--- config.mk ---
export PLATFORM = ihp-sg13g2
export DESIGN_NAME = mips_debug_ctrl
export DESIGN_NICKNAME = d
export VERILOG_FILES = /design/src/rtl/mips_pkg.sv /design/src/rtl/byte_to_word.sv /design/src/rtl/mips_debug_ctrl.sv
export SDC_FILE = /design/constraint.sdc
export NUM_CORES = 1
export LEC_CHECK = 0
export BUFFER_PORTS_ARGS = -buffer_cell sg13g2_buf_2
export CORE_ASPECT_RATIO = 2
export CORE_MARGIN = 25
export CORE_UTILIZATION = 55
export DETAILED_ROUTE_END_ITERATION = 8
export GPL_ROUTABILITY_DRIVEN = 0
export PLACE_DENSITY = 0.87
export SETUP_SLACK_MARGIN = 0.4
export SLEW_MARGIN = 0
export SYNTH_ARGS = -nofsm -noshare
export SYNTH_HDL_FRONTEND = slang
export SYNTH_SLANG_ARGS = --single-unit
--- constraint.sdc ---
create_clock -name i_clock -period 1.9 [get_ports i_clock]
set_input_delay 0.285 -clock i_clock [delete_from_list [all_inputs] [get_ports i_clock]]
set_output_delay 0.285 -clock i_clock [all_outputs]
set_load 0.005 [all_outputs]
--- src/rtl/mips_pkg.sv ---
`default_nettype none
// ============================================================================
// Module      : mips_pkg
// Description : Shared constants for the MIPS host-side debug sequencer:
//               FSM state encodings, command bytes and memory depth default.
// Revision    : 1.0 - initial release
// ============================================================================
package mips_pkg;

    // FSM state encodings, also presented externally on o_state
    localparam logic [2:0] IDLE      = 3'd0;
    localparam logic [2:0] LOAD_CNT  = 3'd1;
    localparam logic [2:0] LOAD_DATA = 3'd2;
    localparam logic [2:0] RUN       = 3'd3;
    localparam logic [2:0] STEP      = 3'd4;
    localparam logic [2:0] DONE      = 3'd5;

    // Host command bytes (ASCII L, R, S, C)
    localparam logic [7:0] CMD_LOAD  = 8'h4C;
    localparam logic [7:0] CMD_RUN   = 8'h52;
    localparam logic [7:0] CMD_STEP  = 8'h53;
    localparam logic [7:0] CMD_CLEAR = 8'h43;

    // Default instruction-memory depth in words
    localparam int DEFAULT_IMEM_DEPTH = 64;

endpackage
`default_nettype wire

--- src/rtl/byte_to_word.sv ---
`default_nettype none
// ============================================================================
// Module      : byte_to_word
// Description : Assembles four MSB-first bytes into a 32-bit word. The word
//               is presented combinationally together with the 4th byte so
//               the parent can register it in the same cycle.
// Revision    : 1.0 - initial release
// ============================================================================
module byte_to_word (
    input  logic        i_clock,
    input  logic        i_reset,
    input  logic        i_clear,
    input  logic        i_valid,
    input  logic [7:0]  i_byte,
    output logic [31:0] o_word,
    output logic        o_word_valid
);

    // Only the three earlier bytes need storage; the 4th arrives on i_byte
    logic [23:0] r_shift;
    logic [1:0]  r_cnt;

    // Shift bytes in MSB first and count position within the word
    always_ff @(posedge i_clock or negedge i_reset) begin
        if (!i_reset) begin
            r_shift <= '0;
            r_cnt   <= 2'd0;
        end else if (i_clear) begin
            r_shift <= '0;
            r_cnt   <= 2'd0;
        end else if (i_valid) begin
            r_shift <= {r_shift[15:0], i_byte};
            r_cnt   <= r_cnt + 2'd1;
        end
    end

    assign o_word       = {r_shift, i_byte};
    assign o_word_valid = i_valid && !i_clear && (r_cnt == 2'd3);

endmodule
`default_nettype wire

--- src/rtl/mips_debug_ctrl.sv ---
`default_nettype none
// ============================================================================
// Module      : mips_debug_ctrl
// Description : Host-side sequencer for the 5-stage MIPS pipeline. Loads a
//               program from the UART byte stream into instruction memory,
//               then gates the pipeline in run or single-step mode until
//               the halt instruction retires.
// Revision    : 1.0 - initial release
// ============================================================================
module mips_debug_ctrl
    import mips_pkg::*;
#(
    parameter int DATA_WIDTH = 32,
    parameter int IMEM_DEPTH = DEFAULT_IMEM_DEPTH,
    parameter int CNT_WIDTH  = 32
) (
    input  logic                  i_clock,
    input  logic                  i_reset,
    input  logic [7:0]            i_rx_data,
    input  logic                  i_rx_valid,
    input  logic                  i_halt,
    output logic [DATA_WIDTH-1:0] o_instruccion,
    output logic [DATA_WIDTH-1:0] o_address,
    output logic                  o_loading,
    output logic                  o_pipe_enable,
    output logic [CNT_WIDTH-1:0]  o_cycle_count,
    output logic [2:0]            o_state,
    output logic                  o_done
);

    localparam logic [8:0] c_max_n = 9'(IMEM_DEPTH);

    logic [2:0]            r_state;
    logic                  r_loaded;
    logic                  r_done;
    logic                  r_pipe_enable;
    logic                  r_loading;
    logic [7:0]            r_n;
    logic [7:0]            r_word_index;
    logic [DATA_WIDTH-1:0] r_instruccion;
    logic [DATA_WIDTH-1:0] r_address;
    logic [CNT_WIDTH-1:0]  r_cycle_count;

    logic [2:0]  w_state_nxt;
    logic        w_pe_nxt;
    logic        w_done_nxt;
    logic        w_loaded_nxt;
    logic        w_count_clr;
    logic        w_b2w_clr;
    logic        w_start_load;
    logic        w_is_last;
    logic        w_halt_now;
    logic [31:0] w_word;
    logic        w_word_valid;

    byte_to_word u_byte_to_word (
        .i_clock      (i_clock),
        .i_reset      (i_reset),
        .i_clear      (w_b2w_clr),
        .i_valid      (i_rx_valid && (r_state == LOAD_DATA)),
        .i_byte       (i_rx_data),
        .o_word       (w_word),
        .o_word_valid (w_word_valid)
    );

    assign w_is_last  = (r_word_index == (r_n - 8'd1));
    // Halt only counts during a cycle in which the pipeline actually advanced
    assign w_halt_now = r_pipe_enable && i_halt;

    // Next-state, next pipeline enable and flag updates
    always_comb begin
        w_state_nxt  = r_state;
        w_pe_nxt     = 1'b0;
        w_done_nxt   = r_done;
        w_loaded_nxt = r_loaded;
        w_count_clr  = 1'b0;
        w_b2w_clr    = 1'b0;
        w_start_load = 1'b0;
        case (r_state)
            IDLE: begin
                if (i_rx_valid) begin
                    if (i_rx_data == CMD_LOAD) begin
                        w_state_nxt = LOAD_CNT;
                    end else if (i_rx_data == CMD_RUN && r_loaded) begin
                        w_state_nxt = RUN;
                        w_pe_nxt    = 1'b1;
                        w_count_clr = 1'b1;
                    end else if (i_rx_data == CMD_STEP && r_loaded) begin
                        // The entry S is itself the first step
                        w_state_nxt = STEP;
                        w_pe_nxt    = 1'b1;
                        w_count_clr = 1'b1;
                    end
                end
            end
            LOAD_CNT: begin
                if (i_rx_valid) begin
                    if (i_rx_data == 8'd0 || {1'b0, i_rx_data} > c_max_n) begin
                        w_state_nxt  = IDLE;
                        w_loaded_nxt = 1'b0;
                    end else begin
                        w_state_nxt  = LOAD_DATA;
                        w_b2w_clr    = 1'b1;
                        w_start_load = 1'b1;
                    end
                end
            end
            LOAD_DATA: begin
                if (w_word_valid && w_is_last) begin
                    w_state_nxt  = IDLE;
                    w_loaded_nxt = 1'b1;
                end
            end
            RUN: begin
                if (w_halt_now) begin
                    w_state_nxt = DONE;
                    w_done_nxt  = 1'b1;
                end else begin
                    w_pe_nxt = 1'b1;
                end
            end
            STEP: begin
                // A halt in the same cycle as an S byte wins; the byte is dropped
                if (w_halt_now) begin
                    w_state_nxt = DONE;
                    w_done_nxt  = 1'b1;
                end else if (i_rx_valid && i_rx_data == CMD_STEP) begin
                    w_pe_nxt = 1'b1;
                end else if (i_rx_valid && i_rx_data == CMD_RUN) begin
                    w_state_nxt = RUN;
                    w_pe_nxt    = 1'b1;
                end
            end
            DONE: begin
                if (i_rx_valid && i_rx_data == CMD_CLEAR) begin
                    w_state_nxt = IDLE;
                    w_done_nxt  = 1'b0;
                end
            end
            default: begin
                w_state_nxt = IDLE;
            end
        endcase
    end

    // Control state register
    always_ff @(posedge i_clock or negedge i_reset) begin
        if (!i_reset) begin
            r_state       <= IDLE;
            r_loaded      <= 1'b0;
            r_done        <= 1'b0;
            r_pipe_enable <= 1'b0;
        end else begin
            r_state       <= w_state_nxt;
            r_loaded      <= w_loaded_nxt;
            r_done        <= w_done_nxt;
            r_pipe_enable <= w_pe_nxt;
        end
    end

    // Load datapath: word count, word index and memory write port
    always_ff @(posedge i_clock or negedge i_reset) begin
        if (!i_reset) begin
            r_n           <= 8'd0;
            r_word_index  <= 8'd0;
            r_instruccion <= '0;
            r_address     <= '0;
            r_loading     <= 1'b0;
        end else begin
            r_loading <= w_word_valid;
            if (w_start_load) begin
                r_n          <= i_rx_data;
                r_word_index <= 8'd0;
            end
            if (w_word_valid) begin
                r_instruccion <= DATA_WIDTH'(w_word);
                r_address     <= DATA_WIDTH'({r_word_index, 2'b00});
                r_word_index  <= r_word_index + 8'd1;
            end
        end
    end

    // Saturating count of enabled pipeline cycles
    always_ff @(posedge i_clock or negedge i_reset) begin
        if (!i_reset) begin
            r_cycle_count <= '0;
        end else if (w_count_clr) begin
            r_cycle_count <= '0;
        end else if (r_pipe_enable && !(&r_cycle_count)) begin
            r_cycle_count <= r_cycle_count + 1'b1;
        end
    end

    assign o_instruccion = r_instruccion;
    assign o_address     = r_address;
    assign o_loading     = r_loading;
    assign o_pipe_enable = r_pipe_enable;
    assign o_cycle_count = r_cycle_count;
    assign o_state       = r_state;
    assign o_done        = r_done;

endmodule
`default_nettype wire

; Word-level counts from Yosys, hierarchy flattened
; Index checks and enable logic that the tools add are counted.
; Widths: inputs -> output; s select.
[word_totals]
regBits = 121
output_inout_bits = 102
[op_classes]
addsub = 4
n_lt_le_gt_ge = 1
eq_ne = 21
muxes = 41
n_reduce_logical = 26
[op_table]
columns = op, n
row1 = $mux 32, 2
row2 = $mux 24, 2
row3 = $mux 3, 11
row4 = $add 32x1->32 const B, 1
row5 = $eq 8x7->1 const B, 4
row6 = $reduce_and 32->1, 1
row7 = $pmux 3 s6, 1
row8 = $mux 1, 17
row9 = $mux 8, 2
row10 = $logic_and 1x1->1, 11
row11 = $ne 2x2->1 const B, 5
row12 = $reduce_bool 2->1, 5
row13 = $add 8x1->8 const B, 1
row14 = $eq 8x8->1, 1
row15 = $gt 8x7->1 const B, 1
row16 = $logic_not 8->1, 1
row17 = $reduce_and 8->1, 1
row18 = $sub 8x1->8 const B, 1
row19 = $eq 3x2->1 const B, 2
row20 = $eq 3x3->1 const B, 2
row21 = $mux 2, 3
row22 = $ne 3x3->1 const B, 2
row23 = $ne 2x1->1 const B, 2
row24 = $ne 4x4->1 const B, 1
row25 = 11 further kinds, 13

; Longest topological paths before layout
[depth]
depth_word = 11
depth_mapped = 10

; Modules after synthesis
; Synthesis repeated with hierarchy kept, for this count alone.
[unflattened]
hier_cells = 612
hier_area_um2 = 10973.4
[modules_own_cells]
columns = mod, n_inst, cells_per_inst, area_per_inst_um2
row1 = mips_debug_ctrl, 1, 490, 8801.5
row2 = byte_to_word, 1, 122, 2171.8

; Worst setup path before layout
; Ideal clock, no wire load.
[synth_path]
path_type = register to register
startpoint = reg r_cycle_count[0], in the netlist o_cycle_count[0]
endpoint = reg r_cycle_count[26], in the netlist o_cycle_count[26]
t_arrival_ps = 1234
t_required_ps = 1780
path_slack_ps = 546
path_stages_with_launch = 7
n_path_buf = 0
cell_sequence = dfrbpq_1 and4_2 nand4_1 nor4_2 nand4_1 xor2_1 nor2_2
[synth_via]
elab_chain_cells = 4
[synth_lines]
columns = item, line
row1 = "start, declared", mips_debug_ctrl.sv:42  ; logic [CNT_WIDTH-1:0] r_cycle_count;
row2 = "start signal, assigned", mips_debug_ctrl.sv:190  ; r_cycle_count <= r_cycle_count + 1'b1;
row3 = branches (longest 4 deep; another with $add 32x1->32), n/a
; Several ways; the timed one is not identified. The select of a mux whose other input is x is not followed.
; A chain may end at the register's enable or synchronous reset.

; Worst setup path in the final report
[layout_path]
startpoint = reg r_cycle_count[1], in the netlist o_cycle_count[1]
endpoint = reg r_cycle_count[16], in the netlist o_cycle_count[16]
; The elaborated chain is that of the path after synthesis.

==> key figures <==
Clock network
  • Root Buffer: buf_8
  • CTS max path bufs: 3
  • Skew-Pair Late Insertion Delay: 370 ps
  • CTS buffer count: 49
  • CTS sink cnt: 121
  • # H-tree levels: 5
  • Worst-path clk slew: 20 ps
  • Quantity of hold-fixing buffers added after cts: 0
  • TritonCTS clock tree: built

Worst setup path
  • CP Capture Type: register
  • Critical path's largest stage delay: 240 ps
  • CP arrival: 1680 ps
  • CP max FO: 8
  • Crit path buf inv count: 1
  • Slowest cell on the critical path: dfrbpq_1
  • Delay-heaviest family, CP: simple AND/OR/NAND/NOR gates
  • Crit start category: register
  • Worst endpoint required time: 2140 ps
  • CP Class: reg -> reg
  • Crit-path cells: and4_2 -> nand4_1 -> buf_2 -> a21o_1 -> nor3_1 -> xnor2_1 -> nor2_1

Layout
  • Fin cells: 788
  • Area growth syn-to-layout: 24.2%
  • Final #Nets: 795
  • Share of cells above drive strength 1: 0.212
  • # fillers: 794
  • Multi-input gate area: 0.00393 mm^2
  • Ant. Diodes: 0
  • Storage element area: 0.00593 mm^2

Synth
  • Cell with the most instances after synthesis: dfrbpq_1
  • Avg Synthesized Cell Area: 17.3 um^2
  • Area contributors post-synth: dfrbpq_1 (56%), o21ai_1 (7.0%), nand3_1 (3.9%), buf_1 (3.6%), nand2_1 (3.3%)
  • Gate count of the mapped netlist: 613
  • Synth cell types: 37
  • Sequential share of the synthesized area: 0.559
  • Top cell type's share of synthesized area: 0.559
  • Mapped Area: 0.0106 mm^2
  • Flops & latches, synth: 121
  • Synth area leader: dfrbpq_1
  • Prevailing post-synth register cell: dfrbpq_1
  • Synth Warn #: 1
  • Synth cell count leaders: dfrbpq_1 (121), o21ai_1 (82), buf_1 (53)

STA
  • Measured slew at the worst slew-check pin: 326 ps
  • Fmax: 0.695 GHz
  • TNS Setup: 0 ps
  • Hold Violations, Final: 0
  • Slew Limit Fails: 0
  • Final setup fails: 0
  • Unrepaired setup endpoints after global routing: false
  • Relative slew margins: 0.870
  • Max-fanout violation count: 1
  • Worst Skew: 13.1 ps
  • Final Critical Period: 1440 ps
  • Fin crit share: 0.757

Global route
  • Initial antenna violation count: 0
  • GRT overflow: 0
  • Number of global-route vias before repair: 4,872
  • Largest net degree at the start of global routing: 17
  • First-pass GRT wire length: 35.0 mm
  • Total GRT Usage: 0.0865

Floorplanning
  • Tap Count: 0
  • Placeable Area: 0.0188 mm^2
  • Row cnt: 51
  • Io pins: 114
  • Die X: 148 um
  • Initial core utilization: 0.564
  • DIE HEIGHT: 246 um
  • Die area: 0.0365 mm^2

Place
  • Placed cells: 723
  • Post-DP HPWL: 17.0 mm
  • Number of port buffers: 89

Detailed routing
  • Via count: 5,062
  • WL/cell: 29.0 um
  • Drt pass-1 iters: 4
  • Routed WL: 22.9 mm
  • Vias/cell: 6.42
  • Drc violations: 0
  • Initial DRC Count: 370
  • Antenna Violating Nets Remaining: 0

Outcome
  • Failing checks: fanout limit
  • Status: finished with violations

Power
  • Total Power: 9.69 mW
  • Maximum vdd drop: 12.5 mV
  • Leakage: 465 nW
  • Power per cell area: 736 mW/mm^2

Job
  • Max-Cap Viols: 0

Hold path
  • Hold WC Path Type: in -> reg
## placed cells by master, fill, tap and decap left out, drive strengths merged
cell type / instances
inv: 43
nand2b: 5
or4: 1
nor2b: 7
mux2: 17
and2: 15
o21ai: 82
a22oi: 2
nand3: 46
nor3: 15
and4: 9
xnor2: 17
a21oi: 16
nor4: 7
buf: 212
xor2: 15
or3: 2
nand3b: 2
dfrbpq: 121
nand2: 49
a221oi: 1
and3: 11
a21o: 5
tielo: 24
or2: 5
nand4: 13
nor2: 46
## per-layer routing
layer / track usage / vias to the layer above / wire length [um]
Metal3: 0.116 / 208 / 8940
Metal1: - / 2477 / -
Metal4: 0.00508 / 3 / 1380
Metal2: 0.238 / 2374 / 12600
Metal5: 0 / - / 7
## state kept, by name (all words and copies together) (netlist names)
| signal | flops |
|---|---|
| o_cycle_count | 32 |
| o_loading | 1 |
| u_byte_to_word.r_shift | 24 |
| r_n | 8 |
| o_address | 8 |
| o_state | 3 |
| o_instruccion | 32 |
| o_pipe_enable | 1 |
| r_loaded | 1 |
| u_byte_to_word.r_cnt | 2 |
| o_done | 1 |
| r_word_index | 8 |
## metrics by stage
step	util	instance area (um^2)	hold WS (ps)	setup slack, ps
floorplan	-	10800	263	546
global placement	0.612	11500	274	344
detailed placement	0.612	11500	276	268
CTS	0.696	13100	155	388
global route	0.701	13200	146	395
finish	0.701	13200	172	462
## report_power, final
part	switching [mW]	internal [mW]
Clock	0.975	2.50
Combinational	0.924	0.709
Sequential	0.332	4.24
## path summary, 6_finish.rpt
path,depth (start not counted),end,start,slack (ps)
hold reg to reg,2,o_instruccion[14],o_instruccion[14],280
hold / removal,2,u_byte_to_word.r_cnt[0],i_rx_valid,170
min in group asynchronous,1,o_cycle_count[13],i_reset,180
max in group asynchronous,3,u_byte_to_word.r_shift[18],i_reset,1170
setup reg to reg,7,o_cycle_count[16],o_cycle_count[1],460
setup / recovery,7,o_cycle_count[16],o_cycle_count[1],460
## kinds of logic (layout without fill, tap and decap cells)
kind of cell / count (synthesis) / after routing / share of synthesized area
other cells: 1 / 24 / 0.000685
buf+inv: 103 / 255 / 0.0712
simple gates: 233 / 233 / 0.202
flops: 121 / 121 / 0.559
mux: 17 / 17 / 0.0291
compound gates: 106 / 106 / 0.0938
xor+xnor: 32 / 32 / 0.0438
## final cells by class
| type | count | share of cell area |
|---|---|---|
| inverters | 36 | 0.0150 |
| tie cells | 24 | 0.0132 |
| repair buffers | 163 | 0.105 |
| flip-flops and latches | 121 | 0.451 |
| clock inverters | 7 | 0.00289 |
| multi-input cells | 388 | 0.299 |
| clock buffers | 49 | 0.114 |
## worst register-to-register path, delay by kind of cell (launching register included)
kind | cells | stage delay (ps)
buf+inv | 1 | 150
simple gates | 4 | 590
flops | 1 | 240
compound gates | 1 | 220
xor+xnor | 1 | 120
## repair_timing
action / CTS / global route
setup buffers: 4 / 5
setup endpoints to repair: 37 / 45
resized for setup: 2 / 11
pin swaps: 3 / 4
No activity file was read; power rests on OpenSTA's default activity.
